Note: the PDK is modified. The flow below ran on ASAP7 with modified .lib files, in which the cells' delays, pin capacitances and power were randomly rescaled. The results are therefore not those of the original ASAP7. The other PDK files (.lef, .gds, wire RC) are unchanged.

### src/rtl/fpu_pkg.sv
// Shared definitions for the FP add/sub scheduler: unit latency, operand width,
// op encodings and the in-flight tag record.
package fpu_pkg;

    localparam int FPU_ADDSUB_LAT = 5;
    localparam int FP_W           = 32;
    localparam int TAG_ID_W       = 3;

    localparam logic FP_OP_ADD = 1'b0;
    localparam logic FP_OP_SUB = 1'b1;

    typedef struct packed {
        logic                valid;
        logic [TAG_ID_W-1:0] id;
    } fp_tag_t;

endpackage

### src/rtl/fpu_addsub_sched_rr_arbiter.sv
// Round-robin arbiter: priority starts just after the last granted index; the
// pointer only moves on cycles where the grant is actually taken.
module rr_arbiter #(
    parameter int N  = 2,
    parameter int IW = (N > 1) ? $clog2(N) : 1
) (
    input  logic          clk,
    input  logic          rst,
    input  logic [N-1:0]  req_i,
    input  logic          advance_i,
    output logic [N-1:0]  grant_o,
    output logic [IW-1:0] grant_idx_o
);

    logic [IW-1:0] ptr_q;
    logic [IW-1:0] ptr_d;
    logic [IW-1:0] cand_s;
    logic          found_s;
    logic          hit_s;

    // Walk the candidates ptr+1 .. ptr (mod N) and take the first requester.
    always_comb begin
        grant_o     = '0;
        grant_idx_o = '0;
        cand_s      = ptr_q;
        found_s     = 1'b0;
        hit_s       = 1'b0;
        for (int k = 0; k < N; k++) begin
            cand_s              = (cand_s == IW'(N - 1)) ? '0 : cand_s + IW'(1);
            hit_s               = !found_s && req_i[cand_s];
            grant_o[cand_s]     = grant_o[cand_s] | hit_s;
            grant_idx_o         = hit_s ? cand_s : grant_idx_o;
            found_s             = found_s | hit_s;
        end
    end

    // Next pointer value.
    always_comb begin
        ptr_d = advance_i ? grant_idx_o : ptr_q;
    end

    // Pointer register.
    always_ff @(posedge clk) begin
        if (rst) begin
            ptr_q <= '0;
        end else begin
            ptr_q <= ptr_d;
        end
    end

endmodule

### src/rtl/fpu_addsub_sched.sv
// Shares one pipelined FP add/sub unit among NUM_REQ requesters and routes each
// result back to its issuer using a tag pipeline that mirrors the unit latency.
module fpu_addsub_sched
    import fpu_pkg::*;
#(
    parameter int  NUM_REQ = 2,
    parameter int  FPU_LAT = FPU_ADDSUB_LAT,
    parameter int  ID_W    = (NUM_REQ > 1) ? $clog2(NUM_REQ) : 1,
    localparam int CNT_W   = $clog2(FPU_LAT + 2)
) (
    input  logic                    clk,
    input  logic                    rst,
    input  logic [NUM_REQ-1:0]      req_valid,
    output logic [NUM_REQ-1:0]      req_ready,
    input  logic [NUM_REQ-1:0]      req_sub,
    input  logic [FP_W*NUM_REQ-1:0] req_a,
    input  logic [FP_W*NUM_REQ-1:0] req_b,
    output logic [NUM_REQ-1:0]      resp_valid,
    output logic [FP_W-1:0]         resp_result,
    output logic                    fpu_start,
    output logic                    fpu_add_sub,
    output logic [FP_W-1:0]         fpu_a,
    output logic [FP_W-1:0]         fpu_b,
    input  logic                    fpu_ready,
    input  logic [FP_W-1:0]         fpu_result,
    output logic [CNT_W-1:0]        inflight,
    output logic                    err
);

    logic [NUM_REQ-1:0] req_masked_s;
    logic [NUM_REQ-1:0] grant_s;
    logic [ID_W-1:0]    grant_idx_s;
    fp_tag_t            tag_q [FPU_LAT];
    fp_tag_t            tag_in_s;
    fp_tag_t            tail_s;
    logic               deliver_s;
    logic [NUM_REQ-1:0] resp_valid_q, resp_valid_d;
    logic [FP_W-1:0]    resp_result_q, resp_result_d;
    logic               retire_q, retire_d;
    logic [CNT_W-1:0]   inflight_q, inflight_d;
    logic               err_q, err_d;

    // No grants are offered while reset is held.
    always_comb begin
        if (rst) begin
            req_masked_s = '0;
        end else begin
            req_masked_s = req_valid;
        end
    end

    rr_arbiter #(.N(NUM_REQ), .IW(ID_W)) u_arb (
        .clk         (clk),
        .rst         (rst),
        .req_i       (req_masked_s),
        .advance_i   (fpu_start),
        .grant_o     (grant_s),
        .grant_idx_o (grant_idx_s)
    );

    assign req_ready = grant_s;
    assign fpu_start = |grant_s;

    // Grant is one-hot, so an AND-OR mux selects the winner and yields 0 when idle.
    always_comb begin
        fpu_add_sub = FP_OP_ADD;
        fpu_a       = '0;
        fpu_b       = '0;
        for (int i = 0; i < NUM_REQ; i++) begin
            fpu_add_sub = fpu_add_sub | (grant_s[i] & (req_sub[i] ? FP_OP_SUB : FP_OP_ADD));
            fpu_a       = fpu_a | ({FP_W{grant_s[i]}} & req_a[FP_W*i +: FP_W]);
            fpu_b       = fpu_b | ({FP_W{grant_s[i]}} & req_b[FP_W*i +: FP_W]);
        end
    end

    // Response, error and in-flight bookkeeping for the current cycle.
    always_comb begin
        tag_in_s       = '{valid: fpu_start, id: TAG_ID_W'(grant_idx_s)};
        tail_s         = tag_q[FPU_LAT-1];
        deliver_s      = fpu_ready && tail_s.valid;
        resp_valid_d   = '0;
        for (int i = 0; i < NUM_REQ; i++) begin
            resp_valid_d[i] = deliver_s && (tail_s.id == TAG_ID_W'(i));
        end
        resp_result_d  = deliver_s ? fpu_result : resp_result_q;
        err_d          = err_q | (fpu_ready != tail_s.valid);
        // A dropped tag still retires so the counter cannot leak.
        retire_d       = tail_s.valid;
        inflight_d     = inflight_q;
        case ({fpu_start, retire_q})
            2'b10: begin
                if (inflight_q != CNT_W'(FPU_LAT + 1)) begin
                    inflight_d = inflight_q + CNT_W'(1);
                end else begin
                    inflight_d = inflight_q;
                end
            end
            2'b01: begin
                if (inflight_q != '0) begin
                    inflight_d = inflight_q - CNT_W'(1);
                end else begin
                    inflight_d = inflight_q;
                end
            end
            default: inflight_d = inflight_q;
        endcase
    end

    // Tag pipeline shifting in lock-step with the unit.
    always_ff @(posedge clk) begin
        if (rst) begin
            for (int i = 0; i < FPU_LAT; i++) begin
                tag_q[i] <= '0;
            end
        end else begin
            tag_q[0] <= tag_in_s;
            for (int i = 1; i < FPU_LAT; i++) begin
                tag_q[i] <= tag_q[i-1];
            end
        end
    end

    // Registered response, counters and sticky error.
    always_ff @(posedge clk) begin
        if (rst) begin
            resp_valid_q  <= '0;
            resp_result_q <= '0;
            retire_q      <= 1'b0;
            inflight_q    <= '0;
            err_q         <= 1'b0;
        end else begin
            resp_valid_q  <= resp_valid_d;
            resp_result_q <= resp_result_d;
            retire_q      <= retire_d;
            inflight_q    <= inflight_d;
            err_q         <= err_d;
        end
    end

    assign resp_valid  = resp_valid_q;
    assign resp_result = resp_result_q;
    assign inflight    = inflight_q;
    assign err         = err_q;

endmodule

### config.mk
export PLATFORM = asap7
export DESIGN_NAME = fpu_addsub_sched
export DESIGN_NICKNAME = d
export VERILOG_FILES = /design/src/rtl/fpu_pkg.sv /design/src/rtl/fpu_addsub_sched_rr_arbiter.sv /design/src/rtl/fpu_addsub_sched.sv
export SDC_FILE = /design/constraint.sdc
export NUM_CORES = 1
export LEC_CHECK = 0
export BC_NLDM_LIB_FILES = /design/modified/asap7sc7p5t_AO_RVT_FF_nldm_211120.lib /design/modified/asap7sc7p5t_INVBUF_RVT_FF_nldm_220122.lib /design/modified/asap7sc7p5t_OA_RVT_FF_nldm_211120.lib /design/modified/asap7sc7p5t_SIMPLE_RVT_FF_nldm_211120.lib /design/modified/asap7sc7p5t_SEQ_RVT_FF_nldm_220123.lib
export BUFFER_PORTS_ARGS = -buffer_cell BUFx2_ASAP7_75t_R
export CORE_MARGIN = 0.75
export CORE_UTILIZATION = 40
export CORNER = BC
export CTS_CLUSTER_DIAMETER = 25
export DETAILED_ROUTE_END_ITERATION = 10
export PLACE_DENSITY = 0.82
export SKIP_LAST_GASP = 1
export SLEW_MARGIN = 20
export SYNTH_ARGS = -nofsm -noshare
export SYNTH_HDL_FRONTEND = slang
export SYNTH_SLANG_ARGS = --single-unit
### constraint.sdc
# times in ps, capacitances in fF
create_clock -name clk -period 190 [get_ports clk]
set_input_delay 19 -clock clk [delete_from_list [all_inputs] [get_ports clk]]
set_output_delay 19 -clock clk [all_outputs]
set_load 0.5 [all_outputs]
### asap7_excerpts/config.mk
# Excerpt of asap7/config.mk
# The design's config.mk overrides what is set with ?=.
export DONT_USE_CELLS          = *x1p*_ASAP7* *xp*_ASAP7*
export DONT_USE_CELLS          += SDF* ICG*
export PLACE_DENSITY ?= 0.60
export MIN_ROUTING_LAYER       ?= M2
export MIN_CLK_ROUTING_LAYER   ?= M4
export MAX_ROUTING_LAYER       ?= M7
### asap7_excerpts/tech.lef
# Excerpt of asap7/lef/asap7_tech_1x_201209.lef
LAYER M2
  TYPE ROUTING ;
  DIRECTION HORIZONTAL ;
  WIDTH 0.018 ;
  PITCH 0.045 0.036 ;
END M2
LAYER M3
  TYPE ROUTING ;
  DIRECTION VERTICAL ;
  PITCH 0.036 ;
  WIDTH 0.018 ;
END M3
LAYER M4
  TYPE ROUTING ;
  DIRECTION HORIZONTAL ;
  PITCH 0.048 ;
  WIDTH 0.024 ;
END M4
LAYER M5
  TYPE ROUTING ;
  DIRECTION VERTICAL ;
  PITCH 0.048 ;
  WIDTH 0.024 ;
END M5
LAYER M6
  TYPE ROUTING ;
  DIRECTION HORIZONTAL ;
  PITCH 0.064 ;
  WIDTH 0.032 ;
END M6
LAYER M7
  TYPE ROUTING ;
  DIRECTION VERTICAL ;
  PITCH 0.064 ;
  WIDTH 0.032 ;
  TYPE ROUTING ;
  DIRECTION VERTICAL ;
END M7
# Excerpt of asap7/lef/asap7sc7p5t_28_R_1x_220121a.lef
SITE asap7sc7p5t
  CLASS CORE ;
  SIZE 0.054 BY 0.270 ;
END asap7sc7p5t
### asap7_excerpts/setRC.tcl
# Excerpt of asap7/setRC.tcl
# kohm/um and fF/um, for estimates until the routed wires are extracted.
set_layer_rc -layer M2 -resistance 4.62311E-02 -capacitance 1.84542E-01
set_layer_rc -layer M3 -resistance 3.63251E-02 -capacitance 1.53955E-01
set_layer_rc -layer M4 -resistance 2.03083E-02 -capacitance 1.89434E-01
set_layer_rc -layer M5 -resistance 1.93005E-02 -capacitance 1.71593E-01
set_layer_rc -layer M6 -resistance 1.18619E-02 -capacitance 1.76146E-01
set_layer_rc -layer M7 -resistance 1.25311E-02 -capacitance 1.47030E-01
set_wire_rc -signal -resistance 3.23151E-02 -capacitance 1.73323E-01
set_wire_rc -clock -resistance 5.13971E-02 -capacitance 1.44549E-01
### asap7_excerpts/modified/cells.lib
/* modified .lib: these are not the original PDK's values */
/* Excerpt of the modified library that the flow read. Cells: for some kinds of gate, the type with
   the most instances after synthesis (run 1). It also covers part of the worst setup path after
   layout (run 1). Delay tables are given for some arcs of that path, cut to the rows and columns
   near its slews and loads. Of an arc's conditions, only those that set its delay on the path are
   kept. The other tables are samples, cut to their first index points. Units and nominal
   conditions, the same in each file, are given once. Other cells, attributes and tables are
   omitted. */
/* /design/modified/asap7sc7p5t_AO_RVT_FF_nldm_211120.lib (modified) */
library (asap7sc7p5t_AO_RVT_FF_nldm_211120) {
  delay_model : table_lookup;
  capacitive_load_unit (1,ff);
  leakage_power_unit : "1pW";
  time_unit : "1ps";
  voltage_unit : "1V";
  input_threshold_pct_fall : 50;
  input_threshold_pct_rise : 50;
  nom_voltage : 0.77;
  output_threshold_pct_fall : 50;
  output_threshold_pct_rise : 50;
  slew_lower_threshold_pct_fall : 10;
  slew_lower_threshold_pct_rise : 10;
  slew_upper_threshold_pct_fall : 90;
  slew_upper_threshold_pct_rise : 90;
  lu_table_template (delay_template_7x7_x1) {
    variable_1 : input_net_transition;
    variable_2 : total_output_net_capacitance;
  }
  power_lut_template (power_template_7x7_x1) {
    variable_1 : input_transition_time;
    variable_2 : total_output_net_capacitance;
  }
  cell (AO32x1_ASAP7_75t_R) {
    area : 0.11664;
    leakage_power () {
      value : 87.5332;
    }
    pin (Y) {
      direction : output;
      function : "(A1 * A2 * A3) + (B1 * B2)";
      max_capacitance : 46.08;
      timing () {
        related_pin : "A3";
        timing_sense : positive_unate;
        timing_type : combinational;
        when : "(A1 * A2 * B1 * !B2)";
        cell_fall (delay_template_7x7_x1) {
          index_1 ("20, 40");
          index_2 ("0.72, 1.44");
          values ( \
            "25.3954, 27.8719", \
            "29.5732, 32.0633" \
          );
        }
      }
      internal_power () {
        related_pin : "B2";
        when : "(!A1 * !A2 * !A3 * B1)";
        rise_power (power_template_7x7_x1) {
          index_1 ("5, 10, 20");
          index_2 ("0.72, 1.44, 2.88");
          values ( \
            "0.110608, 0.114632, 0.119198", \
            "0.10746, 0.111203, 0.115734", \
            "0.104382, 0.105746, 0.110897" \
          );
        }
      }
    }
    pin (A1) {
      direction : input;
      capacitance : 0.722713;
      rise_capacitance : 0.716343;
      fall_capacitance : 0.722713;
    }
    pin (A2) {
      direction : input;
      capacitance : 0.610658;
      rise_capacitance : 0.610658;
      fall_capacitance : 0.606304;
    }
    pin (A3) {
      direction : input;
      capacitance : 0.672682;
      rise_capacitance : 0.672682;
      fall_capacitance : 0.667982;
    }
    pin (B1) {
      direction : input;
      capacitance : 0.631682;
      rise_capacitance : 0.630707;
      fall_capacitance : 0.631682;
    }
    pin (B2) {
      direction : input;
      capacitance : 0.576016;
      rise_capacitance : 0.576016;
      fall_capacitance : 0.569341;
    }
  }
  cell (AOI21x1_ASAP7_75t_R) {
    area : 0.11664;
    pin (Y) {
      direction : output;
      function : "(!A1 * !B) + (!A2 * !B)";
      max_capacitance : 23.04;
      timing () {
        related_pin : "A1";
        timing_sense : negative_unate;
        timing_type : combinational;
        cell_fall (delay_template_7x7_x1) {
          index_1 ("10, 20, 40, 80");
          index_2 ("2.88, 5.76");
          values ( \
            "12.1756, 17.986", \
            "15.1407, 21.0177", \
            "19.315, 26.7816", \
            "24.4104, 34.1951" \
          );
        }
      }
    }
    pin (A1) {
      direction : input;
      capacitance : 1.61173;
      rise_capacitance : 1.59026;
      fall_capacitance : 1.61173;
    }
    pin (A2) {
      direction : input;
      capacitance : 1.4167;
      rise_capacitance : 1.41549;
      fall_capacitance : 1.4167;
    }
    pin (B) {
      direction : input;
      capacitance : 1.61411;
      rise_capacitance : 1.61411;
      fall_capacitance : 1.61087;
    }
  }
}
/* /design/modified/asap7sc7p5t_INVBUF_RVT_FF_nldm_220122.lib (modified) */
library (asap7sc7p5t_INVBUF_RVT_FF_nldm_211120) {
  lu_table_template (delay_template_7x7_x1) {
    variable_1 : input_net_transition;
    variable_2 : total_output_net_capacitance;
  }
  cell (BUFx2_ASAP7_75t_R) {
    area : 0.0729;
    leakage_power () {
      value : 106.114;
    }
    pin (Y) {
      direction : output;
      function : "A";
      max_capacitance : 92.16;
    }
    pin (A) {
      direction : input;
      capacitance : 0.732843;
      rise_capacitance : 0.732843;
      fall_capacitance : 0.732417;
    }
  }
  cell (BUFx6f_ASAP7_75t_R) {
    area : 0.1458;
    pin (Y) {
      direction : output;
      function : "A";
      max_capacitance : 184.32;
      timing () {
        related_pin : "A";
        timing_sense : positive_unate;
        timing_type : combinational;
        cell_fall (delay_template_7x7_x1) {
          index_1 ("20, 40");
          index_2 ("23.04, 46.08, 92.16");
          values ( \
            "30.2604, 41.1971, 62.7096", \
            "35.8484, 46.8233, 68.3325" \
          );
        }
      }
    }
    pin (A) {
      direction : input;
      capacitance : 1.69311;
      rise_capacitance : 1.69311;
      fall_capacitance : 1.68862;
    }
  }
  cell (INVx1_ASAP7_75t_R) {
    area : 0.04374;
    leakage_power () {
      value : 60.9923;
    }
    pin (Y) {
      direction : output;
      function : "!A";
      max_capacitance : 46.08;
      timing () {
        related_pin : "A";
        timing_sense : negative_unate;
        timing_type : combinational;
        cell_rise (delay_template_7x7_x1) {
          index_1 ("5, 10, 20, 40");
          index_2 ("1.44, 2.88, 5.76");
          values ( \
            "5.40021, 8.31334, 14.0591", \
            "6.66703, 9.56703, 15.3427", \
            "8.7815, 12.2165, 17.9952", \
            "11.6935, 16.2949, 23.2625" \
          );
        }
      }
    }
    pin (A) {
      direction : input;
      capacitance : 1.01874;
      rise_capacitance : 1.01868;
      fall_capacitance : 1.01874;
    }
  }
}
/* /design/modified/asap7sc7p5t_OA_RVT_FF_nldm_211120.lib (modified) */
library (asap7sc7p5t_OA_RVT_FF_nldm_211120) {
  lu_table_template (delay_template_7x7_x1) {
    variable_1 : input_net_transition;
    variable_2 : total_output_net_capacitance;
  }
  power_lut_template (power_template_7x7_x1) {
    variable_1 : input_transition_time;
    variable_2 : total_output_net_capacitance;
  }
  cell (OA211x2_ASAP7_75t_R) {
    area : 0.11664;
    leakage_power () {
      value : 102.179;
    }
    pin (Y) {
      direction : output;
      function : "(A1 * B * C) + (A2 * B * C)";
      max_capacitance : 92.16;
      timing () {
        related_pin : "A1";
        timing_sense : positive_unate;
        timing_type : combinational;
        cell_rise (delay_template_7x7_x1) {
          index_1 ("5, 10");
          index_2 ("1.44, 2.88");
          values ( \
            "16.6487, 19.1294", \
            "17.8697, 20.268" \
          );
        }
      }
      internal_power () {
        related_pin : "C";
        when : "(!A1 * A2 * B)";
        rise_power (power_template_7x7_x1) {
          index_1 ("5, 10, 20");
          index_2 ("1.44, 2.88");
          values ( \
            "0.183822, 0.188627", \
            "0.182117, 0.18676", \
            "0.180001, 0.183924" \
          );
        }
      }
    }
    pin (A1) {
      direction : input;
      capacitance : 0.665634;
      rise_capacitance : 0.660066;
      fall_capacitance : 0.665634;
    }
    pin (A2) {
      direction : input;
      capacitance : 0.701615;
      rise_capacitance : 0.701182;
      fall_capacitance : 0.701615;
    }
    pin (B) {
      direction : input;
      capacitance : 0.537531;
      rise_capacitance : 0.537531;
      fall_capacitance : 0.529258;
    }
    pin (C) {
      direction : input;
      capacitance : 0.550131;
      rise_capacitance : 0.550131;
      fall_capacitance : 0.540145;
    }
  }
}
/* /design/modified/asap7sc7p5t_SIMPLE_RVT_FF_nldm_211120.lib (modified) */
library (asap7sc7p5t_SIMPLE_RVT_FF_nldm_250407) {
  lu_table_template (delay_template_7x7) {
    variable_1 : input_net_transition;
    variable_2 : total_output_net_capacitance;
  }
  cell (AND4x1_ASAP7_75t_R) {
    area : 0.10206;
    cell_leakage_power : 60.2405;
    leakage_power () {
      value : 60.2405;
    }
    pin (Y) {
      direction : output;
      function : "(A * B * C * D)";
      max_capacitance : 46.08;
      timing () {
        related_pin : "A";
        timing_sense : positive_unate;
        timing_type : combinational;
        cell_rise (delay_template_7x7) {
          index_1 ("5, 10");
          index_2 ("0.72, 1.44, 2.88");
          values ( \
            "13.1337, 15.1245, 18.4665", \
            "13.9324, 15.9224, 19.256" \
          );
        }
      }
    }
    pin (A) {
      direction : input;
      capacitance : 0.868019;
      rise_capacitance : 0.866432;
      fall_capacitance : 0.868019;
    }
    pin (B) {
      direction : input;
      capacitance : 0.810294;
      rise_capacitance : 0.810294;
      fall_capacitance : 0.796377;
    }
    pin (C) {
      direction : input;
      capacitance : 0.807987;
      rise_capacitance : 0.807987;
      fall_capacitance : 0.792834;
    }
    pin (D) {
      direction : input;
      capacitance : 0.831674;
      rise_capacitance : 0.831674;
      fall_capacitance : 0.815559;
    }
  }
  cell (NAND2x1_ASAP7_75t_R) {
    area : 0.08748;
    cell_leakage_power : 73.753;
    leakage_power () {
      value : 73.753;
    }
    pin (Y) {
      direction : output;
      function : "(!A) + (!B)";
      max_capacitance : 46.08;
      timing () {
        related_pin : "A";
        timing_sense : negative_unate;
        timing_type : combinational;
        cell_rise (delay_template_7x7) {
          index_1 ("5, 10");
          index_2 ("0.72, 1.44");
          values ( \
            "9.53858, 12.0014", \
            "11.5546, 14.0321" \
          );
        }
      }
    }
    pin (A) {
      direction : input;
      capacitance : 1.24083;
      rise_capacitance : 1.24083;
      fall_capacitance : 1.20211;
    }
    pin (B) {
      direction : input;
      capacitance : 1.24263;
      rise_capacitance : 1.24078;
      fall_capacitance : 1.24263;
    }
  }
  cell (NOR2x1_ASAP7_75t_R) {
    area : 0.08748;
    cell_leakage_power : 86.6998;
    leakage_power () {
      value : 86.6998;
    }
    pin (Y) {
      direction : output;
      function : "(!A * !B)";
      max_capacitance : 46.08;
      timing () {
        related_pin : "A";
        timing_sense : negative_unate;
        timing_type : combinational;
        cell_rise (delay_template_7x7) {
          index_1 ("5, 10");
          index_2 ("0.72, 1.44");
          values ( \
            "5.4229, 6.93272", \
            "6.39697, 7.95498" \
          );
        }
      }
    }
    pin (A) {
      direction : input;
      capacitance : 1.41627;
      rise_capacitance : 1.36858;
      fall_capacitance : 1.41627;
    }
    pin (B) {
      direction : input;
      capacitance : 1.43545;
      rise_capacitance : 1.43545;
      fall_capacitance : 1.4329;
    }
  }
  cell (OR3x1_ASAP7_75t_R) {
    area : 0.08748;
    cell_leakage_power : 92.4645;
    leakage_power () {
      value : 92.4645;
    }
    pin (Y) {
      direction : output;
      function : "(A) + (B) + (C)";
      max_capacitance : 46.08;
      timing () {
        related_pin : "A";
        timing_sense : positive_unate;
        timing_type : combinational;
        cell_rise (delay_template_7x7) {
          index_1 ("5, 10");
          index_2 ("0.72, 1.44");
          values ( \
            "8.18813, 9.8942", \
            "9.3416, 11.0498" \
          );
        }
      }
    }
    pin (A) {
      direction : input;
      capacitance : 0.869414;
      rise_capacitance : 0.869414;
      fall_capacitance : 0.867781;
    }
    pin (B) {
      direction : input;
      capacitance : 0.815539;
      rise_capacitance : 0.799942;
      fall_capacitance : 0.815539;
    }
    pin (C) {
      direction : input;
      capacitance : 0.859536;
      rise_capacitance : 0.842107;
      fall_capacitance : 0.859536;
    }
  }
  cell (XNOR2x2_ASAP7_75t_R) {
    area : 0.16038;
    cell_leakage_power : 145.103;
    leakage_power () {
      value : 145.103;
    }
    pin (Y) {
      direction : output;
      function : "(A * B) + (!A * !B)";
      max_capacitance : 92.16;
      timing () {
        related_pin : "A";
        timing_sense : non_unate;
        timing_type : combinational;
        cell_rise (delay_template_7x7) {
          index_1 ("5, 10, 20");
          index_2 ("1.44, 2.88, 5.76");
          values ( \
            "19.2838, 21.3925, 25.1784", \
            "20.3584, 22.4721, 26.2541", \
            "22.239, 24.35, 28.1418" \
          );
        }
      }
    }
    pin (A) {
      direction : input;
      capacitance : 1.37444;
      rise_capacitance : 1.3663;
      fall_capacitance : 1.37444;
    }
    pin (B) {
      direction : input;
      capacitance : 1.28821;
      rise_capacitance : 1.28821;
      fall_capacitance : 1.16614;
    }
  }
}
/* /design/modified/asap7sc7p5t_SEQ_RVT_FF_nldm_220123.lib (modified) */
library (asap7sc7p5t_SEQ_RVT_FF_nldm_220123) {
  lu_table_template (delay_template_7x7) {
    variable_1 : input_net_transition;
    variable_2 : total_output_net_capacitance;
  }
  power_lut_template (passive_power_template_7x1) {
    variable_1 : input_transition_time;
  }
  cell (DFFHQNx1_ASAP7_75t_R) {
    area : 0.2916;
    leakage_power () {
      value : 247.145;
    }
    pin (QN) {
      direction : output;
      function : "IQN";
      max_capacitance : 46.08;
      timing () {
        related_pin : "CLK";
        timing_sense : non_unate;
        timing_type : rising_edge;
        cell_fall (delay_template_7x7) {
          index_1 ("40, 80");
          index_2 ("0.72, 1.44, 2.88");
          values ( \
            "38.3735, 41.7566, 47.2386", \
            "43.2858, 46.6718, 52.1507" \
          );
        }
      }
    }
    pin (CLK) {
      direction : input;
      capacitance : 0.736034;
      rise_capacitance : 0.729603;
      fall_capacitance : 0.736034;
      internal_power () {
        when : "(!D * !QN)";
        fall_power (passive_power_template_7x1) {
          index_1 ("5, 10");
          values ( \
            "0.766435, 0.760248" \
          );
        }
      }
    }
    pin (D) {
      direction : input;
      capacitance : 0.876103;
      rise_capacitance : 0.876103;
      fall_capacitance : 0.873151;
    }
    ff (IQN,IQNN) {
      clocked_on : "CLK";
      next_state : "!D";
    }
  }
}
# results with the modified .lib
---- After elaboration in Yosys (flattened, before gate mapping) ----
Memories as Yosys holds them, arrays and structs flattened.
Cells that the tools add are included.
storage, ports and cells
  bits in registers ....................... 40
  bits in writable memories ............... 20
  bits of input ports ..................... 167
  output and inout port bits .............. 106
  word-level logic and storage cells ...... 82
  memories kept ........................... 1
operators by class
  add/sub/neg operators ................... 4
  order comparisons ....................... 4
  equal/unequal tests ..................... 7
  muxes and demuxes ....................... 30
  bitwise operators ....................... 18
  reduce and logical (&&, ||, !) cells .... 12
memory list
  memory  words  width  read ports  clocked after memory_dff  write ports  line                    source
  tag_q   5      4      5           0                         5            fpu_addsub_sched.sv:33  fp_tag_t tag_q [FPU_LAT];
operator list
  kind                   count
  $and A32 B32 Y32       4
  $or A32 B32 Y32        2
  $mux W4                5
  $mux W1                18
  $or A1 B1 Y1           9
  $logic_and A1 B1 Y1    6
  $mux W3                2
  $pmux W3 S2            1
  $lt A1 B2 Y1 const B   2
  $ne A2 B2 Y1 const B   2
  $add A3 B1 Y3 const B  1
  $eq A3 B1 Y1 const B   1
  $logic_not A3 Y1       1
  $ne A3 B3 Y1 const B   1
  $reduce_and A3 Y1      1
  $reduce_bool A3 Y1     1
  $sub A3 B1 Y3 const B  1
  $add A1 B1 Y1 const B  2
  $and A1 B1 Y1          2
  $and A2 B2 Y2          1
  $bwmux W2              1
  $demux W1 S1           2
  $eq A2 B1 Y1 const B   1
  $eq A2 B2 Y1 const B   1
  6 further kinds        7

---- Logic depth before layout (Yosys ltp) ----
Gate-level depths: netlist (run 1).
  depth after elaboration ................. 15
  depth in mapped cells ................... 6
  gate-level depth less buffers ........... 4

---- Hierarchy ----
A second synthesis (run 1) with hierarchy kept.
second synthesis, totals
  cell total of the unflattened synthesis .. 295
  area, all modules ....................... 38.754 um2
modules (own cells, without submodules)
  module            instances  cells an instance  area an instance (um2)  sequential area each (um2)
  fpu_addsub_sched  1          286                37.762                  14.288
  rr_arbiter        1          9                  0.991                   0.292

---- Worst setup path after synthesis (run 1) ----
OpenSTA, ideal clock, no wires.
  kind .................................... register to register
  from .................................... memory tag_q[0][19] (netlist bit)
  to ...................................... register resp_result_q[0], in the netlist resp_result[0]
  setup time .............................. 14.4 ps
  arrival ................................. 145.0 ps
  data required time ...................... 175.6 ps
  path slack .............................. 30.6 ps
  cell stages (with the launch flop) ...... 5
  buffers on the path ..................... 1
  period minus slack after synthesis ...... 159.4 ps
  cell sequence ........................... DFFHQNx1 -> INVx1 -> NAND2x1 -> BUFx2 -> OA211x2
RTL lines
  element                 line                     source
  start: declaration      fpu_addsub_sched.sv:33
  end signal: assignment  fpu_addsub_sched.sv:133  resp_result_q <= resp_result_d;
  end: declaration        fpu_addsub_sched.sv:38   logic [FP_W-1:0] resp_result_q, resp_result_d;

---- Worst setup path in the final report (run 1) ----
  from .................................... register u_arb.ptr_q
  to ...................................... output port fpu_a[14]
between the ends
  word-level cells in the longest chain between the ends .. 13
  elaborated cells between the ends (all ways) .. 29
  classes of those cells .................. add/sub (2); order compare (4); mux (13); bitwise (6); reduce/logical (4)
ends and longest elaborated chain
  element                                                                    line                               source
  start: declaration                                                         fpu_addsub_sched_rr_arbiter.sv:15  logic [IW-1:0] ptr_q;
  start signal: assignment                                                   fpu_addsub_sched_rr_arbiter.sv:47  ptr_q <= ptr_d;
  $add A1 B1 Y1                                                              fpu_addsub_sched_rr_arbiter.sv:29  cand_s = (cand_s == IW'(N - 1)) ? '0 : cand_s + IW'(1);
  $mux W1 *                                                                  fpu_addsub_sched_rr_arbiter.sv:29
  $lt A1 B2 Y1 (implied by the code) / $ge A1 B1 Y1 (equally long branches)  fpu_addsub_sched_rr_arbiter.sv:31  grant_o[cand_s] = grant_o[cand_s] | hit_s;
  $logic_and A1 B1 Y1 (implied by the code)                                  fpu_addsub_sched_rr_arbiter.sv:31
  $mux W1 (implied by the code)                                              fpu_addsub_sched_rr_arbiter.sv:31
  $demux W1 S1                                                               fpu_addsub_sched_rr_arbiter.sv:31
  $and A2 B2 Y2 (no source line)                                             n/a
  $mux W1 (implied by the code) (2 in a row)                                 fpu_addsub_sched_rr_arbiter.sv:31
  $or A1 B1 Y1                                                               fpu_addsub_sched_rr_arbiter.sv:31
  $bwmux W2 *                                                                fpu_addsub_sched_rr_arbiter.sv:31
  $and A32 B32 Y32                                                           fpu_addsub_sched.sv:71             fpu_a = fpu_a | ({FP_W{grant_s[i]}} & req_a[FP_W*i +: FP_W]);
  $or A32 B32 Y32 *                                                          fpu_addsub_sched.sv:71
  end: declaration                                                           fpu_addsub_sched.sv:22             output logic [FP_W-1:0] fpu_a,
Mark *: on every way between the ends. The rest lies on a longest branch, timed or not. The select of a mux whose other input is x is not followed.

---- Use of the excerpt's cells after synthesis (run 1) ----
instances and area
  library cell      count  total area (um2)
  AO32x1            65     7.582
  DFFHQNx1          50     14.580
  INVx1             43     1.881
  OA211x2           35     4.082
  BUFx2             30     2.187
  NOR2x1            13     1.137
  BUFx6f            4      0.583
  AND4x1            3      0.306
  OR3x1             3      0.262
  XNOR2x2           2      0.321
  NAND2x1           2      0.175
  AOI21x1           1      0.117
  other types (13)  55     5.468
  total             306    38.681

---- Cell delays on the worst setup path of the routed design (run 1) ----
Loads are pin plus wire capacitance. Wire resistance can move a delay away from a plain table lookup.
start of the path
  kind .................................... register to output
  launch clock arrival .................... 55.7 ps
arc by arc
  library cell  timing arc  edges       input wire delay (ps)  input transition (ps)  fanout  output load (fF)  cell delay (ps)  output arrival (ps)
  DFFHQNx1      CLK->QN     rise->fall  0.0                    48.1                   1       1.04              40.9             96.5
  INVx1         A->Y        fall->rise  0.0                    14.0                   4       4.88              14.3             110.9
  AOI21x1       A1->Y       rise->fall  0.7                    25.1                   3       5.22              20.9             132.5
  BUFx6f        A->Y        fall->fall  1.0                    31.3                   31      24.43             30.3             163.8
  AO32x1        A3->Y       fall->fall  6.9                    38.5                   1       1.04              30.3             201.0
  BUFx2         A->Y        fall->fall  0.1                    10.9                   1       0.80              16.9             218.0
at the end point
  arrival ................................. 218.1 ps
  data required time ...................... 171.0 ps
  path slack .............................. -47.1 ps

# results with the modified .lib
==> results of run 1 <==
## how the worst min path moves through the flow
stage	start	endpoint	slack, ps	depth (start not counted)
3_3_place_gp	tag_q[0][8]$_SDFF_PP0_	tag_q[0][12]$_SDFF_PP0_	32	1
2_1_floorplan	fpu_result[0]	resp_result[0]$_SDFFE_PP0P_	28	1
4_1_cts	fpu_ready	resp_valid[0]$_SDFF_PP0_	1	3
5_1_grt	fpu_ready	resp_valid[0]$_SDFF_PP0_	2	3
6_report	fpu_ready	resp_valid[0]$_SDFF_PP0_	3	3
3_5_place_dp	tag_q[0][3]$_SDFF_PP0_	tag_q[0][7]$_SDFF_PP0_	32	1
## power groups by stage
stage | logic (mW) | clock network (mW) | registers (mW)
final | 0.267 | 0.222 | 0.437
after global routing | 0.278 | 0.233 | 0.439
after CTS | 0.264 | 0.223 | 0.437
after detailed placement | 0.229 | 0 | 0.450
after global placement | 0.227 | 0 | 0.450
after floorplan | 0.117 | 0 | 0.447
## synth_stat cells
library cell / n
AND2x2: 3
AND3x1: 1
AND4x1: 3
AO21x1: 33
AO32x1: 65
AOI211x1: 1
AOI21x1: 1
BUFx12f: 2
BUFx2: 30
BUFx3: 4
BUFx6f: 4
DFFHQNx1: 50
INVx1: 43
INVx4: 1
NAND2x1: 2
NOR2x1: 13
OA211x2: 35
OA21x2: 3
OAI21x1: 2
OAI22x1: 1
OR2x2: 1
OR3x1: 3
OR4x1: 2
OR5x1: 1
XNOR2x2: 2
## through the flow
step | hold slack [ps] | cells | setup TNS (ps)
floorplan | 28.1 | 306 | 0
global placement | 31.6 | 624 | 0
detailed placement | 32.0 | 624 | 0
CTS | 0.961 | 706 | -2675
global route | 1.85 | 706 | -3169
finish | 3.49 | 706 | -2809
## what timing repair did
item | in CTS | in global routing
hold buffers | 68 | 0
gates cloned | 5 | 0
pin swaps | 1 | 0
setup buffers | 1 | 0
gates resized for setup | 10 | 3
hold endpoints to repair | 37 | 0
setup endpoints to repair | 66 | 67
## layer usage
metal  GRT usage, %  routed length (um)
M7                0                   0
M6                0                   0
M5             9.31                 178
M4             9.68                 280
M3             28.1                 688
M2             25.5                 412
## registers in the layout, summed over array words and instances, names as in the netlist
register and cells:
err 1, tag_q 10, resp_valid 2, u_arb.ptr_q 1, resp_result 32, retire_q 1
inflight 3
## cell families after synthesis
group                  share of synthesized area, %
AO/OA/AOI/OAI                                  40.1
XOR/XNOR                                      0.829
buffers and inverters                          14.5
flip-flops                                     37.7
AND/OR/NAND/NOR                                6.82
## final cells by class
class                   instances  share of cell area [%]
well taps                      72                    3.22
flip-flops and latches         50                    22.4
clock inverters                 2                   0.246
inverters                      44                    3.02
clock buffers                   6                   0.716
repair buffers                359                    41.8
multi-input cells             173                    28.6
## worst max-delay path: stages (launching register included)
cell and delay, ps:
DFFHQNx1 41, INVx1 14, AOI21x1 21, BUFx6f 30
AO32x1 30, BUFx2 17
==> flow_metrics.py, run 1 <==
metrics = {
    "place": {
        "gpl.final_weighted_congestion": 0.671,
        "placed_area_um2": 58.7,
        "half_perimeter_wire_length_after_detailed_placement_mm": 1.16,
        "placement.setup.worst_slack_ps": 9.60,
        "placement.io_buffers": 272,
    },
    "run_status": {
        "outcome": "finished with violations",
        "violations": "negative setup slack",
    },
    "worst_setup_path": {
        "worst_setup_path_endpoint": "fpu_a[14]",
        "worst_r2r_path_depth": 4,
        "rr_endpoint": "resp_result[18]$_SDFFE_PP0P_",
        "critPathKind": "reg -> out",
        "startpoint_type": "register",
        "setup.worst_path.end_class": "primary output",
        "setup.worst_path.start": "u_arb.ptr_q$_SDFFE_PP0P_",
        "regToRegSetupSlack_ps": 22,
        "critPathRequiredTime_ps": 171,
        "rr_startpoint": "tag_q[0][19]$_SDFF_PP0_",
        "timing.critical_path.arrival_ps": 218,
        "crit_path_max_fanout": 31,
    },
    "routing": {
        "wire_per_inst_um": 2.21,
        "drt_wl_total_mm": 1.56,
        "drt_first_pass_iters": 4,
        "dr_total_vias": 4836,
        "drcViolationCount": 0,
        "initialDrtViolationCount": 161,
        "antenna_left": 0,
        "post_drt_via_cell_ratio": 6.85,
    },
    "timing": {
        "final-setup-viol-count": 67,
        "max-slew-margin-rel_pct": 74.7,
        "rsz0062_at_grt": "yes",
        "timing.final.crit_share_pct": 125,
        "worstMarginPinSlew_ps": 80.9,
        "timing.final.hold_violations": 0,
        "post-route-min-period_ps": 237,
        "report.final.slew_viol_count": 0,
        "fmax_ghz": 4.22,
        "layout_setup_ws_ps": -47.1,
        "skew_ps": 6.43,
    },
    "pwr": {
        "power_switching_share_pct": 33.2,
        "cell_internal_pwr_uw": 619,
        "post-layout-total-power_uw": 926,
        "total_leakage_power_nw": 52.0,
        "ir_drop_v": 0.00699,
        "switching_power_uw": 307,
        "power_density_nw_per_um2": 14200,
        "pwr-share-clk_pct": 24.0,
        "seqPwrFrac_pct": 47.2,
        "share_comb_of_total_power_pct": 28.8,
    },
    "final_layout": {
        "final_design_area_no_fill_um2": 65.1,
        "multi_input_comb_area_um2": 18.6,
        "mostFrequentLayoutCells": "BUFx2, AO32x1, DFFHQNx1",
        "nets": 800,
        "synthToLayoutAreaGrowth_pct": 68.4,
        "layout_commonest_cell": "BUFx2",
        "final_core_util_pct": 68.6,
        "n_fill_cell": 480,
        "antenna_cells_inserted": 0,
        "post_route_cells_drive_above_1_share_pct": 65.1,
        "seq_area_um2": 14.6,
    },
    "logic_synthesis": {
        "seq_area_frac_synth_pct": 37.7,
        "post_synth_main_area_contributors": "DFFHQNx1, AO32x1, OA211x2, AO21x1, BUFx2",
        "yosysTopAreaCellShare_pct": 37.7,
        "ys_seq_elements": 50,
        "postSynthNetCount": 473,
        "syn_avg_cell_area_um2": 0.126,
        "post_synth_cell_types": 25,
        "synthCells": 306,
        "mappedNetlistArea_um2": 38.7,
        "yosysWarningCount": 2,
        "netlist.top_cell.by_area": "DFFHQNx1",
    },
    "cts": {
        "clk_pin_slew_worst_paths_ps": 52,
        "clkLatencyLatePin_ps": 57,
        "tritoncts_num_sinks": 50,
        "level_count_of_the_clock_h_tree": 2,
        "tritoncts": "built",
        "clock_tree.buffer_depth": 2,
        "cts_root_buffer": "BUFx2",
        "cts_made_buffers": 5,
    },
    "global_route": {
        "grt_remaining_overflow": 0,
        "grt_max_degree": 49,
        "grt_pass1_wl_mm": 2.35,
        "vias_in_the_first_global_route": 4862,
        "gr-usage-all-layers_pct": 14.6,
    },
    "die": {
        "core_area_um2": 95.0,
        "io-pin-count": 273,
        "num_rows": 36,
        "design.die.area_um2": 128,
        "fp.dieW_um": 11.3,
        "start_util_pct": 40.7,
        "die_h_um": 11.3,
    },
    "min_path": {
        "holdCritPathClass": "in -> reg",
    },
    "flow_run": {
        "drv.max_cap_violation_count": 0,
    },
}
Power figures use the tool's default switching activity.
==> run 2: changes to the inputs <==
SETUP_SLACK_MARGIN = 5.0   (was not set)
# results with the modified .lib
==> flow_metrics.py, run 2 (same netlist as run 1, synthesis figures left out) <==
metrics = {
    "final_layout": {
        "post_route_cells_drive_above_1_share_pct": 65.2,
        "mostFrequentLayoutCells": "BUFx2, AO32x1, DFFHQNx1",
        "n_fill_cell": 478,
        "largest_register_ffs": 32,
        "layoutNonFillerInstCount": 707,
        "multi_input_comb_area_um2": 18.6,
        "seq_area_um2": 14.6,
        "layout_commonest_cell": "BUFx2",
        "nets": 801,
        "synthToLayoutAreaGrowth_pct": 68.6,
        "antenna_cells_inserted": 0,
    },
    "cts": {
        "clkLatencyLatePin_ps": 57,
        "cts_made_buffers": 5,
        "tritoncts_num_sinks": 50,
        "cts_root_buffer": "BUFx2",
        "clk_pin_slew_worst_paths_ps": 52,
        "tritoncts": "built",
        "clock_tree.buffer_depth": 2,
        "level_count_of_the_clock_h_tree": 2,
    },
    "timing": {
        "rsz0062_at_grt": "yes",
        "post-route-min-period_ps": 237,
        "skew_ps": 6.45,
        "hold_slack_ps": 3.66,
        "timing.final.crit_share_pct": 125,
        "layout_setup_ws_ps": -47.4,
        "timing.final.hold_violations": 0,
        "worstMarginPinSlew_ps": 80.9,
        "report.final.slew_viol_count": 0,
        "max-slew-margin-rel_pct": 74.7,
        "final-setup-viol-count": 67,
        "fmax_ghz": 4.21,
    },
    "worst_setup_path": {
        "critPathKind": "reg -> out",
        "rr_endpoint": "resp_result[18]$_SDFFE_PP0P_",
        "critPathRequiredTime_ps": 171,
        "worst_setup_path_endpoint": "fpu_a[14]",
        "timing.critical_path.arrival_ps": 218,
        "rr_startpoint": "tag_q[0][19]$_SDFF_PP0_",
        "setup.worst_path.end_class": "primary output",
        "startpoint_type": "register",
        "worst_r2r_path_depth": 4,
        "regToRegSetupSlack_ps": 23,
        "crit_path_max_fanout": 31,
        "setup.worst_path.start": "u_arb.ptr_q$_SDFFE_PP0P_",
    },
    "pwr": {
        "post-layout-total-power_uw": 926,
        "share_comb_of_total_power_pct": 28.9,
        "switching_power_uw": 307,
        "cell_internal_pwr_uw": 619,
        "ir_drop_v": 0.00698,
        "pwr-share-clk_pct": 23.9,
        "total_leakage_power_nw": 52.0,
        "power_density_nw_per_um2": 14200,
        "seqPwrFrac_pct": 47.2,
        "power_switching_share_pct": 33.2,
    },
    "min_path": {
        "holdCritPathClass": "in -> reg",
    },
    "global_route": {
        "grt_remaining_overflow": 0,
        "vias_in_the_first_global_route": 4855,
        "gr-usage-all-layers_pct": 14.7,
        "grt_max_degree": 49,
        "grt_pass1_wl_mm": 2.35,
    },
    "die": {
        "fp.dieW_um": 11.3,
        "die_h_um": 11.3,
        "io-pin-count": 273,
        "start_util_pct": 40.7,
        "design.die.area_um2": 128,
        "num_rows": 36,
        "core_area_um2": 95.0,
    },
    "run_status": {
        "outcome": "finished with violations",
        "violations": "negative setup slack",
    },
    "routing": {
        "drt_first_pass_iters": 4,
        "dr_total_vias": 4850,
        "post_drt_via_cell_ratio": 6.86,
        "drt_wl_total_mm": 1.57,
        "antenna_left": 0,
        "wire_per_inst_um": 2.21,
        "initialDrtViolationCount": 174,
        "drcViolationCount": 0,
    },
    "place": {
        "numPlacedInstances": 624,
        "placement.setup.worst_slack_ps": 9.60,
        "gpl.final_weighted_congestion": 0.671,
        "placement.io_buffers": 272,
        "half_perimeter_wire_length_after_detailed_placement_mm": 1.16,
    },
    "flow_run": {
        "drv.max_cap_violation_count": 0,
    },
}
run 2: metrics by stage:
step | area (um^2) | setup TNS, ps | util (%)
floorplan | 38.7 | 0 | -
global placement | 58.7 | 0 | 61.8
detailed placement | 58.7 | 0 | 61.8
CTS | 65.1 | -2676 | 68.6
global route | 65.2 | -3182 | 68.6
finish | 65.2 | -2842 | 68.6
run 2: power groups by stage:
stage	Clock (mW)	Combinational (mW)	Sequential (mW)
finish	0.221	0.268	0.437
global route	0.233	0.278	0.439
CTS	0.223	0.264	0.437
detailed placement	0	0.229	0.450
global placement	0	0.227	0.450
floorplan	0	0.117	0.447
run 2: final cells by class:
type	count	share of cell area (%)
Timing Repair Buffer	360	41.9
Multi-Input combinational cell	173	28.5
Sequential cell	50	22.4
Tap cell	72	3.22
Inverter	44	3.02
Clock buffer	6	0.715
Clock inverter	2	0.246
run 2: worst min path at each step:
stage | startpoint | endpoint | slack [ps] | cells past startpoint
floorplan | fpu_result[0] | resp_result[0]$_SDFFE_PP0P_ | 28 | 1
global placement | tag_q[0][8]$_SDFF_PP0_ | tag_q[0][12]$_SDFF_PP0_ | 32 | 1
detailed placement | tag_q[0][3]$_SDFF_PP0_ | tag_q[0][7]$_SDFF_PP0_ | 32 | 1
CTS | fpu_ready | resp_valid[0]$_SDFF_PP0_ | 1 | 3
global route | fpu_ready | resp_valid[0]$_SDFF_PP0_ | 2 | 3
finish | fpu_ready | resp_valid[0]$_SDFF_PP0_ | 4 | 3
run 2: what timing repair did:
| item | 4_1_cts | 5_1_grt |
|---|---|---|
| gates resized for setup | 13 | 1 |
| hold endpoints to repair | 37 | 0 |
| hold buffers | 68 | 0 |
| setup buffers | 1 | 0 |
| cloned | 5 | 1 |
| endpoints found under the setup margin | 67 | 67 |
| pin swaps | 1 | 0 |
run 2: critical path, stage by stage, from the launching register on:
cell and delay [ps]:
DFFHQNx1 41, INVx1 14, AOI21x1 21, BUFx6f 31, AO32x1 30, BUFx2 17
run 2: per-layer routing:
layer / vias up / global-route usage (%) / wire length, um
M3: 489 / 28.1 / 694
M4: 170 / 9.68 / 268
M1: 1817 / - / -
M7: - / 0 / 0
M6: 0 / 0 / 0
M2: 2374 / 25.5 / 424
M5: 0 / 9.24 / 178
